This design was run with modified .lib files in place of the original ASAP7 PDK's. Gate delays, capacitances and power were changed (see the excerpt below), so these are not the results of the original ASAP7. The PDK's .lef, .gds and wire RC files are unchanged.

`src/rtl/mux_scan_pipe.sv`:
```
// rtl/mux_scan_pipe.sv - pipelined N:1 word mux tree of 4:1 stages; optional auto-scan via MUX_SCAN_EN
module mux_scan_pipe #(
    parameter int WIDTH = 8,
    parameter int CH = 16,
    localparam int SELW = $clog2(CH),
    localparam int LAT = (SELW + 1) / 2
) (
    input  logic                  clk,
    input  logic                  rst,
    input  logic [CH*WIDTH-1:0]   i,
    input  logic [SELW-1:0]       s,
    input  logic                  sel_valid,
    input  logic                  mode,
    input  logic                  en,
    output logic [WIDTH-1:0]      y,
    output logic [SELW-1:0]       y_ch,
    output logic                  y_valid
);

    logic [SELW-1:0] issue_ch;
    logic            issue_v;

`ifdef MUX_SCAN_EN
    logic [SELW-1:0] scan_cnt;

    // Scan counter: sweeps channels while scanning, parked at 0 in direct mode, frozen on stall
    always_ff @(posedge clk or posedge rst) begin
        if (rst) begin
            scan_cnt <= '0;
        end else if (en) begin
            if (mode) begin
                scan_cnt <= scan_cnt + 1'b1;
            end else begin
                scan_cnt <= '0;
            end
        end
    end

    // Issue source: scan counter overrides the direct select while scanning
    always_comb begin
        issue_ch = s;
        issue_v  = sel_valid;
        if (mode) begin
            issue_ch = scan_cnt;
            issue_v  = 1'b1;
        end
    end
`else
    logic unused_mode;
    assign unused_mode = mode;

    // Issue source: direct select only
    always_comb begin
        issue_ch = s;
        issue_v  = sel_valid;
    end
`endif

    for (genvar n = 0; n < LAT; n++) begin : g_lvl
        localparam int NIN  = CH >> (2 * n);
        localparam bit LAST = (n == LAT - 1);
        localparam bit TWO  = LAST && (SELW % 2 == 1);
        localparam int NOUT = TWO ? NIN / 2 : NIN / 4;

        logic [WIDTH-1:0] in_w [NIN];
        logic [WIDTH-1:0] nxt  [NOUT];
        logic [WIDTH-1:0] q    [NOUT];
        logic [SELW-1:0]  ch_in;
        logic [SELW-1:0]  ch_q;
        logic             v_in;
        logic             v_q;

        if (n == 0) begin : g_src
            // Only the first level looks at the channel bus
            for (genvar k = 0; k < NIN; k++) begin : g_ch
                assign in_w[k] = i[k*WIDTH +: WIDTH];
            end
            assign ch_in = issue_ch;
            assign v_in  = issue_v;
        end else begin : g_src
            for (genvar k = 0; k < NIN; k++) begin : g_ch
                assign in_w[k] = g_lvl[n-1].q[k];
            end
            assign ch_in = g_lvl[n-1].ch_q;
            assign v_in  = g_lvl[n-1].v_q;
        end

        if (TWO) begin : g_mux
            // Odd select width: final level is 2:1 on the top select bit
            for (genvar k = 0; k < NOUT; k++) begin : g_grp
                assign nxt[k] = ch_in[2*n] ? in_w[2*k+1] : in_w[2*k];
            end
        end else begin : g_mux
            for (genvar k = 0; k < NOUT; k++) begin : g_grp
                // 4:1 pick within each group using this level's select pair
                always_comb begin
                    case (ch_in[2*n+1:2*n])
                        2'd0:    nxt[k] = in_w[4*k];
                        2'd1:    nxt[k] = in_w[4*k+1];
                        2'd2:    nxt[k] = in_w[4*k+2];
                        default: nxt[k] = in_w[4*k+3];
                    endcase
                end
            end
        end

        if (LAST) begin : g_reg
            // Output level: valid tracks every enabled edge, data/index only load on a real selection
            always_ff @(posedge clk or posedge rst) begin
                if (rst) begin
                    q[0] <= '0;
                    ch_q <= '0;
                    v_q  <= 1'b0;
                end else if (en) begin
                    v_q <= v_in;
                    if (v_in) begin
                        q[0] <= nxt[0];
                        ch_q <= ch_in;
                    end
                end
            end
        end else begin : g_reg
            // Inner level: partial results, index and valid advance together
            always_ff @(posedge clk or posedge rst) begin
                if (rst) begin
                    for (int k = 0; k < NOUT; k++) begin
                        q[k] <= '0;
                    end
                    ch_q <= '0;
                    v_q  <= 1'b0;
                end else if (en) begin
                    for (int k = 0; k < NOUT; k++) begin
                        q[k] <= nxt[k];
                    end
                    ch_q <= ch_in;
                    v_q  <= v_in;
                end
            end
        end
    end

    assign y       = g_lvl[LAT-1].q[0];
    assign y_ch    = g_lvl[LAT-1].ch_q;
    assign y_valid = g_lvl[LAT-1].v_q;

endmodule

```
`config.mk`:
```
export PLATFORM = asap7
export DESIGN_NAME = mux_scan_pipe
export DESIGN_NICKNAME = d
export VERILOG_FILES = /design/src/rtl/mux_scan_pipe.sv
export SDC_FILE = /design/constraint.sdc
export NUM_CORES = 1
export LEC_CHECK = 0
export ABC_AREA = 1
export BC_NLDM_LIB_FILES = /design/modified/asap7sc7p5t_AO_RVT_FF_nldm_211120.lib /design/modified/asap7sc7p5t_INVBUF_RVT_FF_nldm_220122.lib /design/modified/asap7sc7p5t_OA_RVT_FF_nldm_211120.lib /design/modified/asap7sc7p5t_SIMPLE_RVT_FF_nldm_211120.lib /design/modified/asap7sc7p5t_SEQ_RVT_FF_nldm_220123.lib
export BUFFER_PORTS_ARGS = -buffer_cell BUFx2_ASAP7_75t_R
export CORE_ASPECT_RATIO = 1.1
export CORE_UTILIZATION = 56
export CORNER = BC
export CTS_CLUSTER_DIAMETER = 8
export DETAILED_ROUTE_END_ITERATION = 12
export PLACE_DENSITY = 0.95
export SLEW_MARGIN = 20
export SYNTH_ARGS = -nofsm -noshare
export SYNTH_HDL_FRONTEND = slang
export SYNTH_SLANG_ARGS = --single-unit
```
`constraint.sdc`:
```
# times in ps, capacitances in fF
create_clock -name clk -period 415 [get_ports clk]
set_input_delay 41.5 -clock clk [delete_from_list [all_inputs] [get_ports clk]]
set_output_delay 41.5 -clock clk [all_outputs]
set_load 0.5 [all_outputs]
```
`asap7_excerpts/config.mk`:
```
# Some lines of asap7/config.mk
# The design's config.mk overrides what is set with ?=.
export DONT_USE_CELLS          = *x1p*_ASAP7* *xp*_ASAP7*
export DONT_USE_CELLS          += SDF* ICG*
export PLACE_DENSITY ?= 0.60
export MIN_ROUTING_LAYER       ?= M2
export MIN_CLK_ROUTING_LAYER   ?= M4
export MAX_ROUTING_LAYER       ?= M7
```
`asap7_excerpts/tech.lef`:
```
# Some lines of asap7/lef/asap7_tech_1x_201209.lef
LAYER M1
  TYPE ROUTING ;
  DIRECTION VERTICAL ;
  PITCH 0.036 ;
  WIDTH 0.018 ;
END M1
LAYER M2
  TYPE ROUTING ;
  DIRECTION HORIZONTAL ;
  WIDTH 0.018 ;
  PITCH 0.045 0.036 ;
END M2
LAYER M3
  TYPE ROUTING ;
  DIRECTION VERTICAL ;
  PITCH 0.036 ;
  WIDTH 0.018 ;
END M3
LAYER M4
  TYPE ROUTING ;
  DIRECTION HORIZONTAL ;
  PITCH 0.048 ;
  WIDTH 0.024 ;
END M4
LAYER M5
  TYPE ROUTING ;
  DIRECTION VERTICAL ;
  PITCH 0.048 ;
  WIDTH 0.024 ;
END M5
LAYER M6
  TYPE ROUTING ;
  DIRECTION HORIZONTAL ;
  PITCH 0.064 ;
  WIDTH 0.032 ;
END M6
LAYER M7
  TYPE ROUTING ;
  DIRECTION VERTICAL ;
  PITCH 0.064 ;
  WIDTH 0.032 ;
  TYPE ROUTING ;
  DIRECTION VERTICAL ;
END M7
# Some lines of asap7/lef/asap7sc7p5t_28_R_1x_220121a.lef
SITE asap7sc7p5t
  CLASS CORE ;
  SIZE 0.054 BY 0.270 ;
END asap7sc7p5t
```
`asap7_excerpts/setRC.tcl`:
```
# Some lines of asap7/setRC.tcl
# kohm/um and fF/um, for estimates until the routed wires are extracted.
set_layer_rc -layer M2 -resistance 4.62311E-02 -capacitance 1.84542E-01
set_layer_rc -layer M3 -resistance 3.63251E-02 -capacitance 1.53955E-01
set_layer_rc -layer M4 -resistance 2.03083E-02 -capacitance 1.89434E-01
set_layer_rc -layer M5 -resistance 1.93005E-02 -capacitance 1.71593E-01
set_layer_rc -layer M6 -resistance 1.18619E-02 -capacitance 1.76146E-01
set_layer_rc -layer M7 -resistance 1.25311E-02 -capacitance 1.47030E-01
set_wire_rc -signal -resistance 3.23151E-02 -capacitance 1.73323E-01
set_wire_rc -clock -resistance 5.13971E-02 -capacitance 1.44549E-01
```
`asap7_excerpts/modified/cells.lib`:
```
/* modified .lib (not the original values) */
/* An excerpt, not the whole library; the values are the modified ones that the flow read. Cells:
   for some kinds of gate, the type with the most instances after synthesis of run 1. Some cells of
   the worst setup path after synthesis of run 1 are included. Some of that path's arcs have their
   delay table, with only the index points near the path's slews and loads. Further tables are
   examples, with their first few index points only. Units and nominal conditions, the same in each
   file, are given once. Other cells, attributes and tables are omitted. */
/* /design/modified/asap7sc7p5t_AO_RVT_FF_nldm_211120.lib (modified) */
library (asap7sc7p5t_AO_RVT_FF_nldm_211120) {
  delay_model : table_lookup;
  capacitive_load_unit (1,ff);
  leakage_power_unit : "1pW";
  time_unit : "1ps";
  voltage_unit : "1V";
  nom_voltage : 0.77;
  lu_table_template (delay_template_7x7_x1) {
    variable_1 : input_net_transition;
    variable_2 : total_output_net_capacitance;
  }
  power_lut_template (power_template_7x7_x1) {
    variable_1 : input_transition_time;
    variable_2 : total_output_net_capacitance;
  }
  cell (AOI211x1_ASAP7_75t_R) {
    area : 0.17496;
    pin (Y) {
      direction : output;
      function : "(!A1 * !B * !C) + (!A2 * !B * !C)";
      timing () {
        related_pin : "A2";
        timing_sense : negative_unate;
        timing_type : combinational;
        cell_fall (delay_template_7x7_x1) {
          index_1 ("40, 80, 160");
          index_2 ("0.72, 1.44");
          values ( \
            "18.9637, 22.5975", \
            "24.5311, 29.1731", \
            "32.4466, 38.231" \
          );
        }
      }
    }
    pin (A1) {
      direction : input;
      capacitance : 0.659354;
    }
    pin (A2) {
      direction : input;
      capacitance : 0.71784;
    }
    pin (B) {
      direction : input;
      capacitance : 0.702053;
    }
    pin (C) {
      direction : input;
      capacitance : 0.76297;
    }
  }
  cell (AOI21x1_ASAP7_75t_R) {
    area : 0.11664;
    leakage_power () {
      value : 117.957;
    }
    pin (Y) {
      direction : output;
      function : "(!A1 * !B) + (!A2 * !B)";
      timing () {
        related_pin : "A2";
        timing_sense : negative_unate;
        timing_type : combinational;
        cell_rise (delay_template_7x7_x1) {
          index_1 ("20, 40");
          index_2 ("0.36, 0.72");
          values ( \
            "8.73728, 9.84359", \
            "10.9307, 12.2638" \
          );
        }
      }
      internal_power () {
        related_pin : "B";
        when : "(!A1 * !A2)";
        rise_power (power_template_7x7_x1) {
          index_1 ("5, 10, 20");
          index_2 ("0.36, 0.72, 1.44");
          values ( \
            "0.480704, 0.487781, 0.495137", \
            "0.472614, 0.476541, 0.483467", \
            "0.478897, 0.480301, 0.482822" \
          );
        }
      }
    }
    pin (A1) {
      direction : input;
      capacitance : 0.892649;
    }
    pin (A2) {
      direction : input;
      capacitance : 0.784634;
    }
    pin (B) {
      direction : input;
      capacitance : 0.893966;
    }
  }
}
/* /design/modified/asap7sc7p5t_INVBUF_RVT_FF_nldm_220122.lib (modified) */
library (asap7sc7p5t_INVBUF_RVT_FF_nldm_211120) {
  lu_table_template (delay_template_7x7_x1) {
    variable_1 : input_net_transition;
    variable_2 : total_output_net_capacitance;
  }
  cell (BUFx2_ASAP7_75t_R) {
    area : 0.0729;
    leakage_power () {
      value : 85.239;
    }
    pin (Y) {
      direction : output;
      function : "A";
    }
    pin (A) {
      direction : input;
      capacitance : 0.519338;
    }
  }
  cell (BUFx3_ASAP7_75t_R) {
    area : 0.08748;
    pin (Y) {
      direction : output;
      function : "A";
      timing () {
        related_pin : "A";
        timing_sense : positive_unate;
        timing_type : combinational;
        cell_rise (delay_template_7x7_x1) {
          index_1 ("5, 10, 20, 40");
          index_2 ("5.76, 11.52");
          values ( \
            "22.3125, 29.6468", \
            "24.3769, 31.7007", \
            "28.1443, 35.4087", \
            "33.2035, 40.5953" \
          );
        }
      }
    }
    pin (A) {
      direction : input;
      capacitance : 0.624162;
    }
  }
  cell (INVx1_ASAP7_75t_R) {
    area : 0.04374;
    leakage_power () {
      value : 35.2255;
    }
    pin (Y) {
      direction : output;
      function : "!A";
      timing () {
        related_pin : "A";
        timing_sense : negative_unate;
        timing_type : combinational;
        cell_fall (delay_template_7x7_x1) {
          index_1 ("10, 20, 40");
          index_2 ("0.72, 1.44");
          values ( \
            "6.9152, 9.28595", \
            "8.70644, 11.8874", \
            "10.9407, 15.2295" \
          );
        }
      }
    }
    pin (A) {
      direction : input;
      capacitance : 0.683716;
    }
  }
}
/* /design/modified/asap7sc7p5t_OA_RVT_FF_nldm_211120.lib (modified) */
library (asap7sc7p5t_OA_RVT_FF_nldm_211120) {
  lu_table_template (delay_template_7x7_x1) {
    variable_1 : input_net_transition;
    variable_2 : total_output_net_capacitance;
  }
  cell (OA21x2_ASAP7_75t_R) {
    area : 0.10206;
    leakage_power () {
      value : 187.061;
    }
    pin (Y) {
      direction : output;
      function : "(A1 * B) + (A2 * B)";
      timing () {
        related_pin : "A1";
        timing_sense : positive_unate;
        timing_type : combinational;
        cell_rise (delay_template_7x7_x1) {
          index_1 ("5, 10");
          index_2 ("1.44, 2.88");
          values ( \
            "24.1436, 28.0499", \
            "26.3995, 30.3069" \
          );
        }
      }
    }
    pin (A1) {
      direction : input;
      capacitance : 0.420483;
    }
    pin (A2) {
      direction : input;
      capacitance : 0.440973;
    }
    pin (B) {
      direction : input;
      capacitance : 0.432698;
    }
  }
}
/* /design/modified/asap7sc7p5t_SIMPLE_RVT_FF_nldm_211120.lib (modified) */
library (asap7sc7p5t_SIMPLE_RVT_FF_nldm_250407) {
  lu_table_template (delay_template_7x7) {
    variable_1 : input_net_transition;
    variable_2 : total_output_net_capacitance;
  }
  power_lut_template (power_template_7x7) {
    variable_1 : input_transition_time;
    variable_2 : total_output_net_capacitance;
  }
  cell (AND3x1_ASAP7_75t_R) {
    area : 0.08748;
    cell_leakage_power : 85.7615;
    leakage_power () {
      value : 85.7615;
    }
    pin (Y) {
      direction : output;
      function : "(A * B * C)";
      timing () {
        related_pin : "A";
        timing_sense : positive_unate;
        timing_type : combinational;
        cell_rise (delay_template_7x7) {
          index_1 ("5, 10, 20");
          index_2 ("0.72, 1.44");
          values ( \
            "19.4016, 22.5549", \
            "20.9484, 24.0841", \
            "24.0144, 27.1666" \
          );
        }
      }
      internal_power () {
        related_pin : "C";
        rise_power (power_template_7x7) {
          index_1 ("5, 10");
          index_2 ("0.72, 1.44, 2.88");
          values ( \
            "0.590264, 0.606293, 0.625636", \
            "0.572859, 0.588715, 0.608119" \
          );
        }
      }
    }
    pin (A) {
      direction : input;
      capacitance : 0.470392;
    }
    pin (B) {
      direction : input;
      capacitance : 0.440962;
    }
    pin (C) {
      direction : input;
      capacitance : 0.4647;
    }
  }
  cell (NAND2x2_ASAP7_75t_R) {
    area : 0.1458;
    cell_leakage_power : 255.582;
    leakage_power () {
      value : 255.582;
    }
    pin (Y) {
      direction : output;
      function : "(!A) + (!B)";
      timing () {
        related_pin : "A";
        timing_sense : negative_unate;
        timing_type : combinational;
        cell_rise (delay_template_7x7) {
          index_1 ("5, 10, 20");
          index_2 ("1.44, 2.88");
          values ( \
            "11.2453, 14.191", \
            "13.649, 16.6126", \
            "17.8488, 21.3962" \
          );
        }
      }
    }
    pin (A) {
      direction : input;
      capacitance : 2.09909;
    }
    pin (B) {
      direction : input;
      capacitance : 2.22176;
    }
  }
  cell (NOR2x1_ASAP7_75t_R) {
    area : 0.08748;
    cell_leakage_power : 88.076;
    leakage_power () {
      value : 88.076;
    }
    pin (Y) {
      direction : output;
      function : "(!A * !B)";
      timing () {
        related_pin : "B";
        timing_sense : negative_unate;
        timing_type : combinational;
        cell_rise (delay_template_7x7) {
          index_1 ("10, 20");
          index_2 ("2.88, 5.76");
          values ( \
            "20.9282, 32.7093", \
            "25.8621, 37.7016" \
          );
        }
      }
    }
    pin (A) {
      direction : input;
      capacitance : 0.784397;
    }
    pin (B) {
      direction : input;
      capacitance : 0.795017;
    }
  }
  cell (TIEHIx1_ASAP7_75t_R) {
    area : 0.04374;
    cell_leakage_power : 1.59132;
    leakage_power () {
      value : 1.59132;
    }
    pin (H) {
      direction : output;
      function : "1";
    }
  }
}
/* /design/modified/asap7sc7p5t_SEQ_RVT_FF_nldm_220123.lib (modified) */
library (asap7sc7p5t_SEQ_RVT_FF_nldm_220123) {
  lu_table_template (delay_template_7x7) {
    variable_1 : input_net_transition;
    variable_2 : total_output_net_capacitance;
  }
  power_lut_template (passive_power_template_7x1) {
    variable_1 : input_transition_time;
  }
  cell (DFFASRHQNx1_ASAP7_75t_R) {
    area : 0.37908;
    leakage_power () {
      value : 272.66;
    }
    pin (QN) {
      direction : output;
      function : "IQN";
      timing () {
        related_pin : "CLK";
        timing_sense : non_unate;
        timing_type : rising_edge;
        cell_rise (delay_template_7x7) {
          index_1 ("5, 10");
          index_2 ("0.72, 1.44");
          values ( \
            "45.0716, 49.3805", \
            "46.92, 51.2412" \
          );
        }
      }
    }
    pin (CLK) {
      direction : input;
      capacitance : 0.452837;
      internal_power () {
        when : "(!D * !RESETN * !SETN * !QN)";
        rise_power (passive_power_template_7x1) {
          index_1 ("5, 10");
          values ( \
            "0.49506, 0.487897" \
          );
        }
      }
    }
    pin (D) {
      direction : input;
      capacitance : 0.561086;
    }
    pin (RESETN) {
      direction : input;
      capacitance : 0.722618;
    }
    pin (SETN) {
      direction : input;
      capacitance : 1.04801;
    }
    ff (IQN,IQNN) {
      clear : "!SETN";
      clocked_on : "CLK";
      next_state : "!D";
      preset : "!RESETN";
    }
  }
}
```
(results with the modified .lib)
; ---- Use of the excerpt's cells after synthesis of run 1
[synth_cells_by_type]
columns = lib_cell, count, total_area_um2
row1 = AOI21x1, 68, 7.932
row2 = AND3x1, 57, 4.986
row3 = DFFASRHQNx1, 50, 18.954
row4 = INVx1, 46, 2.012
row5 = AOI211x1, 39, 6.823
row6 = NOR2x1, 34, 2.974
row7 = BUFx2, 17, 1.239
row8 = OA21x2, 13, 1.327
row9 = BUFx3, 6, 0.525
row10 = NAND2x2, 1, 0.146
row11 = TIEHIx1, 1, 0.044
row12 = types not in the excerpt (11), 66, 7.888
row13 = all cells, 398, 54.850

; ---- Worst setup path after synthesis of run 1, arc by arc
; Ideal clock, no wire load.
[synth_launch]
path_kind = register -> register
launch_clock_arrival_ps = 0.0
[synth_path_arcs]
columns = lib_cell, pins, edges, input_transition_ps, load_cap_fF, arc_delay_ps
row1 = DFFASRHQNx1, CLK -> QN, rise -> rise, 0.0, 0.62, 42.7
row2 = BUFx3, A -> Y, rise -> rise, 15.6, 6.99, 28.0
row3 = INVx1, A -> Y, rise -> fall, 23.7, 1.26, 11.7
row4 = NOR2x1, B -> Y, fall -> rise, 14.0, 5.73, 34.6
row5 = AOI211x1, A2 -> Y, rise -> fall, 58.6, 0.78, 21.9
row6 = AOI21x1, A2 -> Y, fall -> rise, 25.0, 0.56, 9.9
[synth_capture]
arrival_time_ps = 148.8
t_required_ps = 396.6
setup_slack_ps = 247.8

(results with the modified .lib)
==> results.yml, run 1 <==
setup_path:
  r2r-end: "y[6]$_DFFE_PP0P_"
  r2r_slack_ps: 156
  crit_fanout: 42
  crit_path_end_kind: "flip-flop"
  timing.rr.start: "g_lvl[0].ch_q[3]$_DFFE_PP0P_"
  required_ps: 458
  worstPathArrival_ps: 346
  reg2reg_depth: 3
  startpoint_type: "input port"
  critPathKind: "in -> reg"
timing:
  fmax_mhz: 3300
  slew_headroom_pct: 36.3
  clock_skew_ps: 4.57
  hold_violations: 0
  tns_ps: 0
  period_minus_slack_ps: 303
  hold_slack_ps: 4.79
  drv_slew: 0
  setup_violations: 0
  tightest_slew_ps: 204
  finalCritPeriodShare_pct: 73.0
  rsz0062_at_grt: "no"
clock_network:
  clock_latency_ps: 58
  htree_levels: 2
  cts_root_buf: "BUFx2"
  max-clock-path-buffers: 2
  cts.sinks: 50
  cts_hold_buffers: 59
  cts_resized: 0
  clk_pin_slew_ps: 41
  cts_made_buffers: 5
  postCtsSetupBuffers: 0
  cts_tree: "done"
outcome:
  status: "completed"
pwr:
  p_sw_mw: 0.156
  peakVddDrop_mv: 3.29
  p_leak_nw: 42.9
  p_comb_share_pct: 36.3
  total_power_mw: 0.605
  p_int_mw: 0.449
  power_frac_seq_pct: 48.7
  netSwitchingFraction_pct: 25.8
  powerDensity_nw_per_um2: 8360
  clkPwrFrac_pct: 15.0
finish:
  nets: 770
  fin_util_pct: 75.1
  syn_to_final_growth_pct: 32.0
  diodes: 0
  drive_above_1_share_pct: 40.9
yosys:
  yosys.area_share.simple_pct: 25.0
  synth-xor-area-share_pct: 0
  synth_top_area_cell: "DFFASRHQNx1"
  netlist.area_leader.share_pct: 34.6
  synthCells: 398
  mappedNetlistArea_um2: 54.9
  yosysMostFrequentCell: "AOI21x1"
  ys.flop_type: "DFFASRHQNx1"
  yosys-top-cells-area: "DFFASRHQNx1, AOI21x1, AOI211x1"
  synth.top_cells.by_count: "AOI21x1, AND3x1, DFFASRHQNx1, INVx1, AOI211x1"
  synth_comb_area_leader: "compound AO/OA/AOI/OAI gates"
  synth_compound_area_share_pct: 31.1
  ys_ff_latch: 50
  synth_adder_area_share_pct: 0
  synthDistinctLibCells: 22
  yosysWarnings: 1
  ys_async_sr_fraction_pct: 100
  synth.avg_cell_area_um2: 0.138
  ys_seq_area_share_pct: 34.6
placement:
  hpwl_mm: 1.04
  place_congestion: 0.569
  io_buffers: 148
routing:
  via_per_inst: 6.88
  vias: 4884
  wire_per_inst_um: 2.07
  drc: 0
  drtPass1Iterations: 4
  ant_nets: 0
  finalWirelength_mm: 1.47
  drt_iter0_drc: 91
floorplan:
  fp.coreArea_um2: 96.4
  rows: 38
  die_y_um: 12.4
  initial_core_util_pct: 56.9
  ios: 150
  die_width_um: 11.4
  die_area_um2: 142
global_route:
  grt_pass1_wl_mm: 2.33
  track_usage_pct: 12.8
  overflow: 0
  grt_pass1_vias: 4787
  grt_max_degree: 49
hold_path:
  hold_path_depth: 4
  hp-class: "in -> reg"
  min_to: "g_lvl[0].q[11]$_DFFE_PP0P_"
  min_from: "i[83]"
flow_run:
  drv_cap: 0
==> metrics by stage <==
stage	worst slack, ps	area (µm²)	std cells
final	112	72.4	710
after global routing	105	72.4	710
after CTS	124	72.4	710
after detailed placement	77.1	67.4	643
after global placement	83.7	67.4	643
after floorplan	248	57.0	447
==> worst max-delay path, cell delays in order <==
cell and delay, ps:
BUFx2 75, INVx3 51, NOR2x2 96, AOI211x1 38, AOI21x1 13, BUFx2 20
==> registers in the layout (all words and copies together), names as in the netlist <==
register and cells:
y 8, y_ch 4, g_lvl.v_q 1, g_lvl.q 32, g_lvl.ch_q 4, y_valid 1
==> kinds of logic (layout without fill, tap and decap cells) <==
family / after synthesis / after routing
other cells: 1 / 50
buf+inv: 80 / 267
flops: 50 / 50
compound gates: 130 / 130
simple gates: 137 / 137
==> power groups by stage <==
stage | logic (mW) | registers [mW] | clock network [mW]
CTS | 0.215 | 0.294 | 0.0888
finish | 0.220 | 0.295 | 0.0907
floorplan | 0.143 | 0.296 | 0
detailed placement | 0.194 | 0.301 | 0
global route | 0.229 | 0.296 | 0.0942
global placement | 0.190 | 0.301 | 0
==> cell type report <==
class	instances	area, µm²
inverters	50	2.29
tie cells	50	2.19
clock inverters	1	0.0583
repair buffers	209	15.3
multi-input cells	267	30.8
fillers	385	24.0
flip-flops and latches	50	19.0
well taps	76	2.22
clock buffers	7	0.612
==> layout by cell type, fill, tap and decap left out, drive strengths merged <==
cell	count
AO21	9
NAND2	2
AOI21	68
DFFASRHQN	50
OA21	13
TIEHI	50
BUF	216
NOR2	38
NOR3	20
AOI221	1
INV	51
AND3	57
AOI211	39
AND2	20
==> per-layer routing <==
layer	up-vias	part of all wire, %	routed length, µm	global-route usage, %
M1	1780	-	-	-
M2	2547	30	438	25.5
M3	443	49	727	26.5
M4	114	12	176	4.30
M5	0	8.8	129	6.43
M6	0	0	0	0
M7	-	0	0	0
==> worst max-delay path by stage <==
stage                            startpoint                         end  slack, ps
2_1_floorplan  g_lvl[0].ch_q[3]$_DFFE_PP0P_            y[0]$_DFFE_PP0P_        248
3_3_place_gp                           s[0]  g_lvl[0].q[17]$_DFFE_PP0P_         84
3_5_place_dp                           s[0]  g_lvl[0].q[17]$_DFFE_PP0P_         77
4_1_cts                                s[0]  g_lvl[0].q[21]$_DFFE_PP0P_        124
5_1_grt                                s[0]  g_lvl[0].q[23]$_DFFE_PP0P_        105
6_report                               s[0]   g_lvl[0].q[4]$_DFFE_PP0P_        112
No activity file was read; power rests on OpenSTA's default activity.
==> run 2: changes to the inputs <==
- ABC_AREA: 1 -> 0
- CORE_UTILIZATION: 56 -> 48
- PLACE_DENSITY: 0.95 -> 0.89
- clock period: 415 -> 255 ps (I/O delays scaled with it)
(results with the modified .lib)
==> results.yml, run 2 <==
yosys:
  yosys-top-cells-area: "DFFASRHQNx1, AO211x2, AO31x2"
  synth_top_area_cell: "DFFASRHQNx1"
  mappedNetlistArea_um2: 62.5
  ys_seq_area_share_pct: 30.3
  synth.avg_cell_area_um2: 0.161
  ys_async_sr_fraction_pct: 100
  synth.top_cells.by_count: "AND2x2, AO211x2, DFFASRHQNx1, BUFx2, INVx1"
  ys.flop_type: "DFFASRHQNx1"
  yosysWarnings: 1
  synthCells: 389
  netlist.area_leader.share_pct: 30.3
  ys_ff_latch: 50
  synthDistinctLibCells: 19
routing:
  finalWirelength_mm: 1.45
  vias: 4525
  wire_per_inst_um: 2.02
  drc: 0
  ant_nets: 0
  via_per_inst: 6.31
  drt_iter0_drc: 195
  drtPass1Iterations: 4
timing:
  hold_violations: 2
  fmax_mhz: 4420
  slew_headroom_pct: 48.9
  tns_ps: 0
  clock_skew_ps: 3.35
  setup_violations: 0
  drv_slew: 0
  rsz0062_at_grt: "no"
  tightest_slew_ps: 163
  hold_slack_ps: -3.64
  period_minus_slack_ps: 226
  finalCritPeriodShare_pct: 88.8
floorplan:
  initial_core_util_pct: 48.5
  ios: 150
  fp.coreArea_um2: 129
  die_area_um2: 180
  die_width_um: 12.9
  rows: 44
  die_y_um: 14.0
setup_path:
  worstPathArrival_ps: 270
  crit_fanout: 13
  critPathKind: "reg -> reg"
  crit_path_end_kind: "flip-flop"
  crit_buf_inv: 1
  path_cells: "INVx1 > NAND2x2 > OA31x2"
  startpoint_type: "flip-flop"
  crit_slowest_cell: "DFFASRHQNx1"
  required_ps: 299
  critPathMaxStageDelay_ps: 64
  crit_family: "flip-flops"
clock_network:
  cts_tree: "done"
  postCtsSetupBuffers: 0
  htree_levels: 2
  cts.sinks: 50
  max-clock-path-buffers: 2
  clock_latency_ps: 60
  cts_root_buf: "BUFx4"
  clk_pin_slew_ps: 27
  cts_made_buffers: 5
pwr:
  p_leak_nw: 48.8
  powerDensity_nw_per_um2: 13000
  peakVddDrop_mv: 4.81
finish:
  drive_above_1_share_pct: 67.9
  diodes: 0
  syn_to_final_growth_pct: 30.1
  final_cell_mix: "BUFx2, AND2x2, AO211x2"
  fin_util_pct: 63.1
  largest_register_ffs: 32
  nets: 765
  regMostFlops: "g_lvl.q"
  final_common_cell: "BUFx2"
  nFillCells: 492
hold_path:
  hp-class: "in -> async"
placement:
  io_buffers: 148
  place_congestion: 0.539
  hpwl_mm: 1.05
global_route:
  track_usage_pct: 9.85
  grt_pass1_vias: 4696
  grt_max_degree: 66
  overflow: 0
  grt_pass1_wl_mm: 2.28
flow_run:
  drv_cap: 0
outcome:
  violations: "hold timing"
  status: "complete, but fails checks"
-- run 2: changes by cell type after synthesis, sizes merged, moves of 32 or more --
cell / previous run / this run
AND3: 57 / 3
AND2: 20 / 64
AO31: 0 / 32
AOI21: 68 / 3
AO211: 0 / 64
AOI211: 39 / 0
-- run 2: layout make-up --
class                           count  area, µm²  share of cell area (%)
Multi-Input combinational cell    261       38.6                    47.4
Sequential cell                    50       19.0                    23.3
Timing Repair Buffer              225       16.7                    20.5
Tap cell                           88       2.57                    3.15
Tie cell                           50       2.19                    2.69
Inverter                           35       1.56                    1.92
Clock buffer                        7      0.758                   0.932
Clock inverter                      1     0.0583                  0.0717
-- run 2: worst paths after layout --
path | slack (ps) | cells past startpoint | start | endpoint
min reg2reg | 45 | 1 | y_ch[2]$_DFFE_PP0P_ | y_ch[2]$_DFFE_PP0P_
max reg2reg | 29 | 3 | g_lvl[0].v_q$_DFFE_PP0P_ | y[3]$_DFFE_PP0P_
min in group clk | 3 | 3 | en | y_valid$_DFFE_PP0P_
max in group asynchronous | 209 | 3 | rst | y[5]$_DFFE_PP0P_
min | -4 | 3 | rst | g_lvl[0].q[5]$_DFFE_PP0P_
max | 29 | 3 | g_lvl[0].v_q$_DFFE_PP0P_ | y[3]$_DFFE_PP0P_
-- run 2: repair_timing --
item                                   CTS  global route
gates resized for setup                  0             1
setup endpoints to repair                0             6
endpoints found under the hold margin   35             0
hold buffers                            67             0
-- run 2: through the flow --
step / total power [mW] / setup WS, ps / std cells / instance area [µm²]
CTS: 1.05 / 8.80 / 717 / 81.3
finish: 1.06 / 28.6 / 717 / 81.3
detailed placement: 0.851 / 13.4 / 642 / 75.6
floorplan: 0.767 / 67.7 / 438 / 64.7
global placement: 0.844 / 18.5 / 642 / 75.6
global route: 1.08 / 22.5 / 717 / 81.3
-- run 2: worst reg2reg max path, delay by kind of cell, from the launching register on --
kind / cells / stage delay [ps]
flops: 1 / 64
compound gates: 1 / 55
simple gates: 1 / 52
buf+inv: 1 / 39
-- run 2: logic make-up after synthesis --
logic type	count (synthesis)	synth area share (%)
AND/OR/NAND/NOR	122	17.1
flip-flops	50	30.3
buffers and inverters	77	8.00
AO/OA/AOI/OAI	139	44.6
other	1	0.0699
-- run 2: power breakdown --
part / total, mW / leakage (nW) / internal (mW) / switching (mW)
Sequential: 0.467 / 8.48 / 0.440 / 0.0271
Combinational: 0.419 / 39.7 / 0.291 / 0.128
Clock: 0.169 / 0.600 / 0.0865 / 0.0826
-- run 2: metal layers --
layer	share of wire (%)	track usage [%]	wire length, µm
M7	0	0	0
M6	0	0	0
M5	7.7	4.70	112
M4	9.5	3.28	138
M3	51	21.0	742
M2	31	18.8	453
==> run 3: changes to the inputs <==
- CELL_PAD_IN_SITES_DETAIL_PLACEMENT: default -> 0
- CELL_PAD_IN_SITES_GLOBAL_PLACEMENT: default -> 1
- CORE_UTILIZATION: 48 -> 38
- PLACE_DENSITY: 0.89 -> 0.88
(results with the modified .lib)
==> results.yml, run 3 (same netlist as run 2, synthesis figures left out) <==
outcome:
  status: "completed"
setup_path:
  critPathMaxStageDelay_ps: 51
  required_ps: 300
  timing.rr.start: "g_lvl[0].ch_q[2]$_DFFE_PP0P_"
  worstPathArrival_ps: 262
  critPathLaunch: "g_lvl[0].ch_q[2]$_DFFE_PP0P_"
  critPathKind: "reg -> reg"
  startpoint_type: "flip-flop"
  path_cells: "BUFx3 > NAND2x1 > OA211x2 > OA31x2"
  crit_slowest_cell: "DFFASRHQNx1"
  crit_fanout: 34
  crit_path_end_kind: "flip-flop"
timing:
  tightest_slew_ps: 147
  hold_violations: 0
  drv_slew: 0
  period_minus_slack_ps: 216
  setup_violations: 0
  rsz0062_at_grt: "no"
  slew_headroom_pct: 54.2
  clock_skew_ps: 3.72
  tns_ps: 0
  finalCritPeriodShare_pct: 84.9
  fmax_mhz: 4620
finish:
  final_common_cell: "BUFx2"
  seq_area_um2: 19.0
  diodes: 0
  drive_above_1_share_pct: 67.8
  nFillCells: 756
  largest_register_ffs: 32
  syn_to_final_growth_pct: 30.9
  nets: 767
  multi_input_area_um2: 38.5
  regMostFlops: "g_lvl.q"
  final_cell_mix: "BUFx2, AND2x2, AO211x2"
clock_network:
  cts_tree: "done"
  htree_levels: 2
  cts.sinks: 50
  postCtsSetupBuffers: 0
  max-clock-path-buffers: 2
  clock_latency_ps: 60
  cts_made_buffers: 5
  clk_pin_slew_ps: 26
  cts_root_buf: "BUFx4"
global_route:
  grt_pass1_vias: 4564
  grt_max_degree: 66
  overflow: 0
  grt_pass1_wl_mm: 2.10
  track_usage_pct: 7.44
pwr:
  p_leak_nw: 49.0
  peakVddDrop_mv: 3.20
  powerDensity_nw_per_um2: 12800
  total_power_mw: 1.05
placement:
  io_buffers: 148
  place_congestion: 0.545
  hpwl_mm: 1.05
routing:
  drc: 0
  ant_nets: 0
  finalWirelength_mm: 1.32
  vias: 4414
  wire_per_inst_um: 1.81
  drtPass1Iterations: 4
  via_per_inst: 6.06
  drt_iter0_drc: 97
flow_run:
  drv_cap: 0
floorplan:
  die_y_um: 15.5
  die_area_um2: 220
  initial_core_util_pct: 38.7
  die_width_um: 14.2
  rows: 49
  fp.coreArea_um2: 161
  ios: 150
hold_path:
  min_from: "s[3]"
  hp-class: "in -> reg"
-- run 3: cell count changes in the layout (fill, tap and decap cells not counted), sizes merged --
cell,before,now
BUF,232,233
-- run 3: routing by layer --
layer / routed length (µm) / global-route usage, % / vias to the layer above
M7: 0 / 0 / -
M6: 0 / 0 / 0
M5: 128 / 4.75 / 2
M4: 102 / 2.27 / 110
M3: 622 / 14.7 / 237
M2: 462 / 14.9 / 2284
M1: - / - / 1781
-- run 3: layout make-up --
cell class | instances | area share, %
flip-flops and latches | 50 | 23.2
clock inverters | 1 | 0.0890
inverters | 35 | 1.91
well taps | 98 | 3.49
clock buffers | 6 | 0.837
tie cells | 50 | 2.67
multi-input cells | 261 | 47.1
repair buffers | 227 | 20.8
-- run 3: final timing paths --
path | end | slack (ps) | depth (start not counted)
worst min register to register | y_ch[0]$_DFFE_PP0P_ | 45 | 1
min in group asynchronous | g_lvl[0].q[31]$_DFFE_PP0P_ | 3 | 3
worst max register to register | y[2]$_DFFE_PP0P_ | 39 | 4
worst max-delay path | y[2]$_DFFE_PP0P_ | 39 | 4
worst min-delay path | g_lvl[0].ch_q[3]$_DFFE_PP0P_ | 3 | 3
max in group asynchronous | g_lvl[0].q[13]$_DFFE_PP0P_ | 217 | 3
-- run 3: stage by stage --
| stage | setup WS (ps) | cells | cell area (µm²) | hold WS [ps] | util (%) |
|---|---|---|---|---|---|
| after floorplan | 67.7 | 438 | 64.7 | 39.4 | - |
| after global placement | 49.6 | 654 | 76.2 | 44.5 | 47.2 |
| after detailed placement | 47.7 | 654 | 76.2 | 45.1 | 47.2 |
| after CTS | 43.4 | 728 | 81.9 | 3.57 | 50.7 |
| after global routing | 33.8 | 728 | 81.9 | 2.39 | 50.7 |
| final | 38.6 | 728 | 81.9 | 3.18 | 50.7 |
-- run 3: power breakdown --
| part | leakage (nW) | internal, mW | switching, mW | total [mW] |
|---|---|---|---|---|
| sequential | 8.48 | 0.440 | 0.0271 | 0.467 |
| clock | 0.575 | 0.0821 | 0.0847 | 0.167 |
| combinational | 39.9 | 0.292 | 0.122 | 0.414 |
-- run 3: critical path, delay by kind of cell (launching register included) --
family | cells | cell delay [ps]
compound gates | 2 | 67
simple gates | 1 | 25
buf+inv | 1 | 47
flops | 1 | 51
-- run 3: what timing repair did --
item,in CTS,in global routing
gates resized for setup,0,0
hold endpoints to repair,35,0
hold buffers,67,0
